## src/rtl/partita_pkg.sv

```systemverilog
// partita_gen shared types: moves, round/match results, FSM states.
// Imported by round_judge and partita_gen.
package partita_pkg;

  typedef enum logic [1:0] {
    NONE     = 2'b00,
    ROCK     = 2'b01,
    PAPER    = 2'b10,
    SCISSORS = 2'b11
  } move_t;

  typedef enum logic [1:0] {
    M_NONE = 2'b00,
    M_P1   = 2'b01,
    M_P2   = 2'b10,
    M_DRAW = 2'b11
  } manche_t;

  typedef enum logic [1:0] {
    P_NONE = 2'b00,
    P_P1   = 2'b01,
    P_P2   = 2'b10,
    P_TIE  = 2'b11
  } partita_t;

  typedef enum logic [1:0] {
    S_IDLE = 2'b00,
    S_PLAY = 2'b01,
    S_DONE = 2'b10
  } state_t;

endpackage

```

## src/rtl/round_judge.sv

```systemverilog
// round_judge: combinational rock-paper-scissors round referee.
// Ports: a_i/b_i player moves (move_t), res_o round result (manche_t).
module round_judge
  import partita_pkg::*;
(
  input  move_t   a_i,
  input  move_t   b_i,
  output manche_t res_o
);

  logic inv;
  logic draw;
  logic beats;

  assign inv   = (a_i == NONE) || (b_i == NONE);
  assign draw  = !inv && (a_i == b_i);
  assign beats = (a_i == ROCK     && b_i == SCISSORS) ||
                 (a_i == PAPER    && b_i == ROCK)     ||
                 (a_i == SCISSORS && b_i == PAPER);

  always_comb begin
    res_o = M_NONE;
    unique case (1'b1)
      inv:            res_o = M_NONE;
      draw:           res_o = M_DRAW;
      !inv && beats:  res_o = M_P1;
      default:        res_o = M_P2;
    endcase
  end

endmodule

```

## src/rtl/partita_gen.sv

```systemverilog
// partita_gen: rock-paper-scissors match controller (FSM + counters).
// Ports: clk, rst_n (async active-low), INIZIA start strobe,
//   PRIMO/SECONDO moves (config {PRIMO,SECONDO} on INIZIA),
//   MANCHE round result, PARTITA match result (both registered).
// Option: PARTITA_GEN_NOREPEAT_EN forbids a winner repeating the
//   winning move in the next valid round.
module partita_gen
  import partita_pkg::*;
#(
  parameter int MIN_ROUNDS = 4,
  parameter int WIN_MARGIN = 2,
  parameter int CFG_W      = 4
) (
  input  logic       clk,
  input  logic       rst_n,
  input  logic       INIZIA,
  input  logic [1:0] PRIMO,
  input  logic [1:0] SECONDO,
  output logic [1:0] MANCHE,
  output logic [1:0] PARTITA
);

  localparam int CNT_W = $clog2(MIN_ROUNDS + 16);

  typedef logic [CNT_W-1:0] cnt_t;

  state_t   state_q, state_d;
  cnt_t     rounds_q, rounds_d;
  cnt_t     w1_q, w1_d;
  cnt_t     w2_q, w2_d;
  cnt_t     max_q, max_d;
  manche_t  manche_q, manche_d;
  partita_t partita_q, partita_d;

  move_t    mv1, mv2;
  manche_t  res;
  manche_t  eff;
  logic [CFG_W-1:0] cfg;
  cnt_t     diff;

  assign mv1 = move_t'(PRIMO);
  assign mv2 = move_t'(SECONDO);
  assign cfg = {PRIMO, SECONDO};

  round_judge u_judge (
    .a_i   (mv1),
    .b_i   (mv2),
    .res_o (res)
  );

`ifdef PARTITA_GEN_NOREPEAT_EN
  manche_t rep_who_q, rep_who_d;
  move_t   rep_mv_q, rep_mv_d;
  logic    blocked;

  // Valid round where the last winner reuses the winning move.
  assign blocked = (res != M_NONE) &&
    ((rep_who_q == M_P1 && mv1 == rep_mv_q) ||
     (rep_who_q == M_P2 && mv2 == rep_mv_q));
  assign eff = blocked ? M_NONE : res;

  always_comb begin
    rep_who_d = rep_who_q;
    rep_mv_d  = rep_mv_q;
    if (INIZIA) begin
      rep_who_d = M_NONE;
      rep_mv_d  = NONE;
    end else if (state_q == S_PLAY) begin
      case (eff)
        M_DRAW: begin
          rep_who_d = M_NONE;
          rep_mv_d  = NONE;
        end
        M_P1: begin
          rep_who_d = M_P1;
          rep_mv_d  = mv1;
        end
        M_P2: begin
          rep_who_d = M_P2;
          rep_mv_d  = mv2;
        end
        default: ;
      endcase
    end
  end

  always_ff @(posedge clk or negedge rst_n) begin
    if (!rst_n) begin
      rep_who_q <= M_NONE;
      rep_mv_q  <= NONE;
    end else begin
      rep_who_q <= rep_who_d;
      rep_mv_q  <= rep_mv_d;
    end
  end
`else
  assign eff = res;
`endif

  always_comb begin
    state_d   = state_q;
    rounds_d  = rounds_q;
    w1_d      = w1_q;
    w2_d      = w2_q;
    max_d     = max_q;
    manche_d  = manche_q;
    partita_d = partita_q;
    diff      = '0;
    if (INIZIA) begin
      max_d     = cnt_t'(MIN_ROUNDS) + cnt_t'(cfg);
      rounds_d  = '0;
      w1_d      = '0;
      w2_d      = '0;
      manche_d  = M_NONE;
      partita_d = P_NONE;
      state_d   = S_PLAY;
    end else begin
      case (state_q)
        S_IDLE: begin
          manche_d  = M_NONE;
          partita_d = P_NONE;
        end
        S_PLAY: begin
          manche_d = eff;
          if (eff != M_NONE) begin
            rounds_d = rounds_q + cnt_t'(1);
            if (eff == M_P1) w1_d = w1_q + cnt_t'(1);
            if (eff == M_P2) w2_d = w2_q + cnt_t'(1);
            diff = (w1_d >= w2_d) ? (w1_d - w2_d) : (w2_d - w1_d);
            if (rounds_d >= cnt_t'(MIN_ROUNDS) &&
                diff >= cnt_t'(WIN_MARGIN)) begin
              partita_d = (w1_d > w2_d) ? P_P1 : P_P2;
              state_d   = S_DONE;
            end else if (rounds_d == max_q) begin
              if (w1_d > w2_d)      partita_d = P_P1;
              else if (w2_d > w1_d) partita_d = P_P2;
              else                  partita_d = P_TIE;
              state_d = S_DONE;
            end
          end
        end
        S_DONE: manche_d = M_NONE;
        default: state_d = S_IDLE;
      endcase
    end
  end

  always_ff @(posedge clk or negedge rst_n) begin
    if (!rst_n) begin
      state_q   <= S_IDLE;
      rounds_q  <= '0;
      w1_q      <= '0;
      w2_q      <= '0;
      max_q     <= '0;
      manche_q  <= M_NONE;
      partita_q <= P_NONE;
    end else begin
      state_q   <= state_d;
      rounds_q  <= rounds_d;
      w1_q      <= w1_d;
      w2_q      <= w2_d;
      max_q     <= max_d;
      manche_q  <= manche_d;
      partita_q <= partita_d;
    end
  end

  assign MANCHE  = manche_q;
  assign PARTITA = partita_q;

endmodule

```

## config.mk

```make
export PLATFORM = ihp-sg13g2
export DESIGN_NAME = partita_gen
export DESIGN_NICKNAME = d
export VERILOG_FILES = /design/src/rtl/partita_pkg.sv /design/src/rtl/round_judge.sv /design/src/rtl/partita_gen.sv
export SDC_FILE = /design/constraint.sdc
export NUM_CORES = 1
export LEC_CHECK = 0
export BUFFER_PORTS_ARGS = -buffer_cell sg13g2_buf_2
export CAP_MARGIN = 20
export CORE_MARGIN = 20
export CORE_UTILIZATION = 55
export CTS_CLUSTER_DIAMETER = 50
export DETAILED_ROUTE_END_ITERATION = 7
export GPL_TIMING_DRIVEN = 0
export PLACE_DENSITY_LB_ADDON = 0.12
export SETUP_SLACK_MARGIN = 0.1
export SYNTH_ARGS = -nofsm -noshare
export SYNTH_HDL_FRONTEND = slang
export SYNTH_SLANG_ARGS = --single-unit
export TNS_END_PERCENT = 10
```

## constraint.sdc

```tcl
create_clock -name clk -period 2.35 [get_ports clk]
set_input_delay 0.235 -clock clk [delete_from_list [all_inputs] [get_ports clk]]
set_output_delay 0.235 -clock clk [all_outputs]
set_load 0.01 [all_outputs]
```

==> results of run 1 <==
==> worst reg2reg max path, stage delays in order (launching register included) <==
cell      delay, ns
dfrbpq_1       0.19
buf_8          0.08
buf_2          0.12
inv_2          0.09
a21oi_1        0.10
and3_1         0.14
nor3_1         0.04
a221oi_1       0.15
buf_1          0.12
buf_1          0.06
buf_1          0.07
buf_1          0.07
buf_1          0.07
buf_1          0.06
and3_1         0.13
o21ai_1        0.07
a221oi_1       0.23
o21ai_1        0.17
o21ai_1        0.17
a21o_1         0.14
==> timing repair <==
action / CTS / global route
setup endpoints to repair: 4 / 4
cloned: 0 / 0
resized for setup: 24 / 12
pin swaps: 25 / 9
setup buffers: 46 / 5
==> registers in the layout, indices dropped and copies added, names as in the netlist <==
| signal | cells |
|---|---|
| MANCHE | 2 |
| PARTITA | 2 |
| max_q | 5 |
| rounds_q | 5 |
| state_q | 2 |
| w1_q | 5 |
| w2_q | 5 |
==> Yosys cell counts <==
library cell and instances:
nor2b_2 2, a22oi_1 6, nor2_1 27, nand3_1 11, buf_1 4, a21oi_1 14, inv_1 15, nand3b_1 4
nand2b_1 8, dfrbpq_1 26, nand4_1 1, nor4_1 1, nor3_1 6, inv_2 1, and2_1 10, nor4_2 2
nand2_1 25, mux2_2 2, buf_8 3, or2_1 3, and4_2 1, xnor2_1 12, or4_1 2, or3_1 3
nor2b_1 8, and4_1 1, buf_4 4, a221oi_1 6, and3_1 4, mux2_1 3, a21o_2 2, o21ai_1 22
a21o_1 11, xor2_1 11
==> kinds of logic after synthesis <==
group	share of synthesized area
buf+inv	0.06703
compound gates	0.1759
simple gates	0.2947
xor+xnor	0.09069
mux	0.02563
flops	0.3460
==> final cells by class <==
| class | count | area share |
|---|---|---|
| Multi-Input combinational cell | 208 | 0.4817 |
| Sequential cell | 26 | 0.2799 |
| Timing Repair Buffer | 72 | 0.1543 |
| Buffer | 11 | 0.04625 |
| Inverter | 16 | 0.01954 |
| Clock buffer | 5 | 0.01595 |
| Clock inverter | 2 | 0.002392 |
==> worst min-delay path by stage <==
stage                              from                    end  depth (start not counted)
detailed placement  w1_q[3]$_DFFE_PN0P_    w1_q[3]$_DFFE_PN0P_                          2
floorplan           w1_q[3]$_DFFE_PN0P_    w1_q[3]$_DFFE_PN0P_                          2
finish              w1_q[3]$_DFFE_PN0P_    w1_q[3]$_DFFE_PN0P_                          2
CTS                            PRIMO[1]  MANCHE[1]$_DFFE_PN0P_                          3
global route                 SECONDO[0]   max_q[0]$_DFFE_PN0P_                          2
global placement    w1_q[3]$_DFFE_PN0P_    w1_q[3]$_DFFE_PN0P_                          2
==> per-layer routing <==
layer	track usage	up-vias	share of wire
Metal5	0	-	0
Metal1	-	1075	-
Metal3	0.1103	51	0.43
Metal4	0.004880	0	0.036
Metal2	0.1805	933	0.53
==> stage by stage <==
stage	cell area [sq um]	setup slack, ns
global placement	3745	-0.4094
detailed placement	3847	-0.6338
global route	4551	-0.2155
floorplan	3681	0.1022
CTS	4413	0.04162
finish	4551	-0.07456
==> power by group through the flow <==
stage	combinational (W)	clock (W)	sequential [W]
final	0.000210	0.000173	0.000641
after global routing	0.000229	0.000196	0.000643
after CTS	0.000194	0.000178	0.000640
after detailed placement	0.000166	0	0.000649
after global placement	0.000160	0	0.000648
after floorplan	0.000123	0	0.000645
==> results_dict.tcl, run 1 <==
set metrics [dict create \
    status "complete, but fails checks" \
    violations "setup timing" \
    layout_min_cycle_time_ns 2.425 \
    rr_endpoint "PARTITA[0]$_DFFE_PN0P_" \
    postCtsHoldBufs 0 \
    required_ns 2.43 \
    comb_power_share 0.205 \
    hold_viol 0 \
    setup_ws_ns -0.07456 \
    crit_start "SECONDO[0]" \
    synth.avg_cell_area_sq_um 14.11 \
    cts_buffers 5 \
    fin_nets 347 \
    fin_hold_ws_ns 0.2944 \
    drive_gt1_frac 0.1559 \
    synth_seq_cells 26 \
    diodes 0 \
    synthCells 261 \
    total_power_w 0.001023 \
    clk_pin_slew_worst_paths_ns 0.05 \
    taps 0 \
    crit_buf_inv 10 \
    tightest_slew_ns 0.2671 \
    cts_tree "done" \
    ys_seq_area_frac 0.3460 \
    num_vias 2059 \
    grt-ovfl-total 0 \
    mostFrequentLayoutCell "buf_1" \
    powerDensity_mw_per_mm2 224.8 \
    path_max_fanout 8 \
    criticalPathCategory "input pin to register" \
    rr_worst_depth 19 \
    setup_viol 3 \
    pin_count 11 \
    skew_ns 0.003894 \
    h-tree-depth 2 \
    max_freq_ghz 0.4124 \
    crit_end "PARTITA[0]$_DFFE_PN0P_" \
    swShare 0.2034 \
    wl_metal2_microns 3902 \
    routed_wl_microns 7319 \
    crit_slowest_cell "a221oi_1" \
    slew_headroom 0.8935 \
    p_int_w 0.0008149 \
    path_cells "buf_2 -> and2_1 -> a22oi_1 -> buf_4 -> buf_8 -> buf_1 -> a21oi_1 -> nor3_1 -> a221oi_1 -> buf_1 -> buf_1 -> buf_1 -> buf_1 -> buf_1 -> buf_1 -> and3_1 -> or3_1 -> a221oi_1 -> o21ai_1 -> o21ai_1 -> a21o_1" \
    netlist.area_leader.share 0.3460 \
    max_stage_delay_ns 0.23 \
    cap_violations 0 \
    start_util 0.5968 \
    area_growth_pct 23.61 \
    cts_max_path_buffers 2 \
    mostFrequentLayoutCells "buf_1 (52), dfrbpq_1 (26), nor2_1 (26)" \
    globalplace.congestion 0.4862 \
    syn_area_sq_mm 0.003681 \
    antenna_found_initial 0 \
    yosys-top-cells-area "dfrbpq_1 (35%), o21ai_1 (5.4%), nor2_1 (5.3%), nand2_1 (4.9%), xnor2_1 (4.7%)" \
    drt_drc_violations_left 0 \
    reg2reg_slack_ns -0.03 \
    root_buffer "buf_4" \
    dpl.hpwl_microns 5007 \
    pwr-share-seq 0.626 \
    fill_cells 285 \
    drt_iter0_markers 120 \
    stdcell_count 340 \
    clockPowerShare 0.169 \
    cp-end-kind "register" \
    drv_fanout 0 \
    startpoint_type "input pin" \
    p_leak_nw 131.2 \
    setup-tns-final_ns -0.1515 \
    peakVddDrop_mv 1.657 \
    place_inst 282 \
    yosys_warnings 1 \
    viasPerCell 6.056 \
    wl_metal3_microns 3151 \
    grt_pass1_vias 2034 \
    power_switching_w 0.0002081 \
    rsz0062_at_grt "yes" \
    wl_metal4_microns 265 \
    syn-num-nets 268 \
    arrival_ns 2.50 \
    synth_cell_types 34 \
    portBuffers 7 \
    rows 20 \
    wire_per_inst_microns 21.53 \
    die_x_microns 121.8 \
    r2r_start "w2_q[1]$_DFFE_PN0P_" \
    dieArea_sq_mm 0.01484 \
    ant_nets 0 \
    maxSlewViolCount 0 \
    cp_top_family "compound AO/OA/AOI/OAI gates" \
    fin_util 0.7376 \
    clock_latency_ns 0.19 \
    crit_top_cell "buf_1" \
    grt_max_degree 9 \
    fp.dieH_microns 121.8 \
    multi_input_area_sq_mm 0.002192 \
    seq_area_sq_mm 0.001274 \
    cp.depth 21 \
    fp.coreArea_sq_mm 0.006169 \
    grtUsageTotal 0.07168 \
    firstDrtPassIters 4 \
    cts_sinks 26 \
    grt_pass1_wl_microns 11890 \
    hp-class "register to register" \
    period_share 1.032 \
    yosysTopAreaCell "dfrbpq_1" \
]
Note: power is estimated with default switching activity, not from simulation.
==> inputs of run 2 (changes only) <==
- BUFFER_PORTS_ARGS: -buffer_cell sg13g2_buf_2 -> -buffer_cell sg13g2_buf_4
- GPL_ROUTABILITY_DRIVEN: default -> 0
==> results_dict.tcl, run 2 (synthesis results as in run 1) <==
set metrics [dict create \
    pin_count 11 \
    setup_viol 4 \
    pwr-share-seq 0.624 \
    status "complete, but fails checks" \
    grt-ovfl-total 0 \
    path_max_fanout 5 \
    mostFrequentLayoutCells "buf_1 (66), dfrbpq_1 (26), nor2_1 (25)" \
    drv_fanout 0 \
    criticalPathCategory "input pin to register" \
    cp_top_family "compound AO/OA/AOI/OAI gates" \
    wire_per_inst_microns 22.34 \
    max_freq_ghz 0.4065 \
    fin_nets 359 \
    dieArea_sq_mm 0.01484 \
    viasPerCell 6.114 \
    cts_max_path_buffers 2 \
    peakVddDrop_mv 2.745 \
    max_stage_delay_ns 0.21 \
    crit_top_cell "o21ai_1" \
    p_leak_nw 126.9 \
    maxSlewViolCount 0 \
    required_ns 2.43 \
    wl_metal4_microns 780 \
    layout_min_cycle_time_ns 2.460 \
    start_util 0.5968 \
    hold_viol 0 \
    arrival_ns 2.54 \
    rows 20 \
    drt_drc_violations_left 0 \
    cts_tree "done" \
    cts_sinks 26 \
    drive_gt1_frac 0.1534 \
    firstDrtPassIters 4 \
    hp-class "input pin to register" \
    slew_headroom 0.8920 \
    num_vias 2152 \
    path_cells "buf_16 -> buf_16 -> nor2b_2 -> buf_2 -> a22oi_1 -> buf_4 -> a21o_2 -> o21ai_1 -> buf_1 -> buf_1 -> a22oi_1 -> or3_1 -> a21o_2 -> and3_1 -> or3_1 -> a221oi_1 -> o21ai_1 -> o21ai_1 -> a21o_1" \
    die_x_microns 121.8 \
    routed_wl_microns 7862 \
    root_buffer "buf_4" \
    area_growth_pct 26.71 \
    ant_nets 0 \
    grt_pass1_vias 2096 \
    clk_pin_slew_worst_paths_ns 0.05 \
    wl_metal3_microns 3136 \
    rsz0062_at_grt "yes" \
    fp.dieH_microns 121.8 \
    h-tree-depth 2 \
    startpoint_type "input pin" \
    fp.coreArea_sq_mm 0.006169 \
    power_switching_w 0.0002114 \
    wl_metal2_microns 3945 \
    stdcell_count 352 \
    grt_max_degree 9 \
    grt_pass1_wl_microns 12480 \
    fin_util 0.7562 \
    dp_slack_ns -0.6187 \
    mostFrequentLayoutCell "buf_1" \
    p_int_w 0.0008148 \
    cap_violations 0 \
    powerDensity_mw_per_mm2 220.0 \
    crit_buf_inv 6 \
    drt_iter0_markers 121 \
    clockPowerShare 0.169 \
    tightest_slew_ns 0.2708 \
    grtUsageTotal 0.07542 \
    taps 0 \
    skew_ns 0.004725 \
    swShare 0.2060 \
    crit_slowest_cell "a221oi_1" \
    dpl.hpwl_microns 5017 \
    diodes 0 \
    cts_buffers 5 \
    antenna_found_initial 0 \
    setup_ws_ns -0.1098 \
    comb_power_share 0.207 \
    cp-end-kind "register" \
    portBuffers 7 \
    place_inst 283 \
    top_layer_used "Metal4" \
    period_share 1.047 \
    clock_latency_ns 0.19 \
    violations "setup timing" \
]
## run 2: cell count changes in the layout (fill, tap and decap cells not counted), sizes merged
cell,before,now
buf,88,100
## run 2: path summary, 6_finish.rpt
kind                                     startpoint                      end  slack [ns]  depth (start not counted)
worst max register to register  w1_q[0]$_DFFE_PN0P_   PARTITA[1]$_DFFE_PN0P_       -0.04                         16
worst min-delay path                     SECONDO[0]     max_q[0]$_DFFE_PN0P_        0.26                          2
min in group asynchronous                     rst_n      w1_q[1]$_DFFE_PN0P_        0.55                          3
worst max-delay path                     SECONDO[1]   PARTITA[1]$_DFFE_PN0P_       -0.11                         19
max in group asynchronous                     rst_n  rounds_q[2]$_DFFE_PN0P_        1.70                          3
worst min register to register  w1_q[3]$_DFFE_PN0P_      w1_q[3]$_DFFE_PN0P_        0.30                          2
## run 2: timing repair
| item | 4_1_cts | 5_1_grt |
|---|---|---|
| pin swaps | 18 | 16 |
| setup endpoints to repair | 4 | 4 |
| setup buffers | 51 | 11 |
| hold buffers | 0 | 0 |
| resized for setup | 22 | 16 |
## run 2: per-stage QoR
step	total power, W	hold WS (ns)	area [sq um]	TNS [ns]
2_1_floorplan	0.0007681	0.2625	3681	0
3_3_place_gp	0.0008106	0.2751	3783	-1.072
3_5_place_dp	0.0008192	0.2956	3892	-2.162
4_1_cts	0.001021	0.2552	4509	0
5_1_grt	0.001072	0.2502	4665	-0.8267
6_report	0.001026	0.2630	4665	-0.2944
## run 2: power groups by stage
stage	registers [W]	logic, W	clock network [W]
finish	0.000640	0.000212	0.000174
global route	0.000642	0.000231	0.000199
CTS	0.000640	0.000200	0.000182
detailed placement	0.000648	0.000171	0
global placement	0.000648	0.000163	0
floorplan	0.000645	0.000123	0
## run 2: metal layers
layer	vias up	GRT usage
Metal2	927	0.1955
Metal4	0	0.01008
Metal3	125	0.1080
Metal5	-	0
Metal1	1100	-
## run 2: final cells by class
type,instances,area (sq um)
clock buffer,5,72.58
fill,271,1504
timing repair buffer,84,812.9
clock inverter,2,10.89
multi-input combinational,208,2212
inverter,16,92.53
buffer,11,190.5
sequential,26,1274
==> inputs of run 3 (changes only) <==
- MAX_ROUTING_LAYER: default -> Metal4
==> results_dict.tcl, run 3 (synthesis results as in run 1) <==
set metrics [dict create \
    wl_metal4_microns 635 \
    hp-class "input pin to register" \
    drive_gt1_frac 0.1534 \
    dpl.hpwl_microns 5017 \
    taps 0 \
    fp.coreArea_sq_mm 0.006169 \
    cp_top_family "compound AO/OA/AOI/OAI gates" \
    start_util 0.5968 \
    cap_violations 0 \
    fin_nets 359 \
    wl_metal3_microns 3142 \
    clock_latency_ns 0.20 \
    firstDrtPassIters 4 \
    portBuffers 7 \
    seq_area_sq_mm 0.001274 \
    power_switching_w 0.0002117 \
    layout_min_cycle_time_ns 2.477 \
    num_vias 2142 \
    path_cells "buf_16 -> buf_16 -> nor2b_2 -> buf_2 -> a22oi_1 -> buf_4 -> a21o_2 -> o21ai_1 -> buf_1 -> buf_1 -> a22oi_1 -> or3_1 -> a21o_2 -> and3_1 -> or3_1 -> a221oi_1 -> o21ai_1 -> o21ai_1 -> a21o_1" \
    r2r_start "w1_q[0]$_DFFE_PN0P_" \
    grt_pass1_wl_microns 12550 \
    die_x_microns 121.8 \
    fill_cells 271 \
    multi_input_area_sq_mm 0.002212 \
    root_buffer "buf_4" \
    max_freq_ghz 0.4037 \
    cts_tree "done" \
    path_max_fanout 5 \
    setup_viol 4 \
    top_usage_layer "Metal2" \
    crit_buf_inv 6 \
    period_share 1.054 \
    criticalPathCategory "input pin to register" \
    pwr-share-seq 0.624 \
    hold_depth 2 \
    status "complete, but fails checks" \
    grt_pass1_vias 2122 \
    metal2_usage 0.1962 \
    hold_viol 0 \
    wire_per_inst_microns 22.49 \
    metal4_usage 0.01008 \
    ant_nets 0 \
    diodes 0 \
    antenna_found_initial 0 \
    powerDensity_mw_per_mm2 220.1 \
    grt-ovfl-total 0 \
    postCtsHoldBufs 0 \
    final_area_sq_mm 0.004665 \
    drv_fanout 0 \
    violations "setup timing" \
    p_int_w 0.0008148 \
    holdCritStartpoint "SECONDO[0]" \
    fin_hold_ws_ns 0.2627 \
    clk_pin_slew_worst_paths_ns 0.05 \
    skew_ns 0.006133 \
    required_ns 2.43 \
    cp-end-kind "register" \
    crit_start "SECONDO[1]" \
    grt_max_degree 9 \
    routed_wl_microns 7916 \
    setup_ws_ns -0.1271 \
    slew_headroom 0.8894 \
    stdcell_count 352 \
    placed_area_sq_mm 0.003892 \
    viasPerCell 6.085 \
    cts_max_path_buffers 2 \
    crit_slowest_cell "a221oi_1" \
    metal3_usage 0.1080 \
    pin_count 11 \
    place_inst 283 \
    cts_buffers 5 \
    peakVddDrop_mv 2.747 \
    crit_top_cell "o21ai_1" \
    rsz0062_at_grt "yes" \
    rr_worst_depth 16 \
    grtUsageTotal 0.1051 \
    whs_endpoint "max_q[0]$_DFFE_PN0P_" \
    fp.dieH_microns 121.8 \
    reg2reg_slack_ns -0.05 \
    h-tree-depth 2 \
    p_leak_nw 126.9 \
    comb_power_share 0.207 \
    drt_drc_violations_left 0 \
    max_stage_delay_ns 0.21 \
    wl_metal2_microns 4138 \
    maxSlewViolCount 0 \
    arrival_ns 2.55 \
    swShare 0.2062 \
    rows 20 \
    mostFrequentLayoutCell "buf_1" \
    area_growth_pct 26.71 \
    dieArea_sq_mm 0.01484 \
    tightest_slew_ns 0.2774 \
    rr_endpoint "PARTITA[1]$_DFFE_PN0P_" \
    startpoint_type "input pin" \
    cts_sinks 26 \
    mostFrequentLayoutCells "buf_1 (66), dfrbpq_1 (26), nor2_1 (25)" \
    clockPowerShare 0.169 \
    drt_iter0_markers 113 \
]
[run 3: worst reg2reg max path: cells and delay by family (launching register included)]
| kind | cells | stage delay (ns) |
|---|---|---|
| buffers and inverters | 4 | 0.44 |
| xor gates and xnor gates | 1 | 0.22 |
| and+or+nand+nor | 4 | 0.43 |
| AOI/OAI and AO/OA | 7 | 0.99 |
| DFF | 1 | 0.21 |
[run 3: per-layer routing]
layer,vias to the layer above,part of all wire
Metal1,1102,-
Metal2,951,0.52
Metal3,89,0.40
Metal4,0,0.080
Metal5,-,0
[run 3: metrics by stage]
stage | setup TNS (ns) | power, W | util | setup slack [ns]
2_1_floorplan | 0 | 0.0007681 | - | 0.1022
3_3_place_gp | -1.072 | 0.0008106 | 0.6132 | -0.3463
3_5_place_dp | -2.162 | 0.0008192 | 0.6309 | -0.6187
4_1_cts | 0 | 0.001021 | 0.7309 | 0.03867
5_1_grt | -0.8286 | 0.001072 | 0.7562 | -0.2485
6_report | -0.3625 | 0.001027 | 0.7562 | -0.1271
[run 3: cell type report]
cell class                      count  share of cell area
Buffer                             11             0.04084
Clock buffer                        5             0.01556
Clock inverter                      2            0.002334
Multi-Input combinational cell    208              0.4741
Timing Repair Buffer               84              0.1743
Sequential cell                    26              0.2730
Inverter                           16             0.01984
[run 3: power groups by stage]
| stage | Clock, W | Combinational (W) | Sequential (W) |
|---|---|---|---|
| after floorplan | 0 | 0.000123 | 0.000645 |
| after global placement | 0 | 0.000163 | 0.000648 |
| after detailed placement | 0 | 0.000171 | 0.000648 |
| after CTS | 0.000182 | 0.000200 | 0.000640 |
| after global routing | 0.000199 | 0.000231 | 0.000642 |
| final | 0.000174 | 0.000213 | 0.000640 |
[run 3: what timing repair did]
action | 4_1_cts | 5_1_grt
setup buffers | 51 | 11
pin swaps | 18 | 16
gates resized for setup | 22 | 16
endpoints found under the setup margin | 4 | 4
[run 3: how the worst max path moves through the flow]
| stage | end | slack (ns) | cells after the start |
|---|---|---|---|
| after floorplan | PARTITA[0]$_DFFE_PN0P_ | 0.10 | 15 |
| after global placement | PARTITA[1]$_DFFE_PN0P_ | -0.35 | 14 |
| after detailed placement | PARTITA[1]$_DFFE_PN0P_ | -0.62 | 17 |
| after CTS | PARTITA[1]$_DFFE_PN0P_ | 0.04 | 18 |
| after global routing | PARTITA[1]$_DFFE_PN0P_ | -0.25 | 19 |
| final | PARTITA[1]$_DFFE_PN0P_ | -0.13 | 19 |
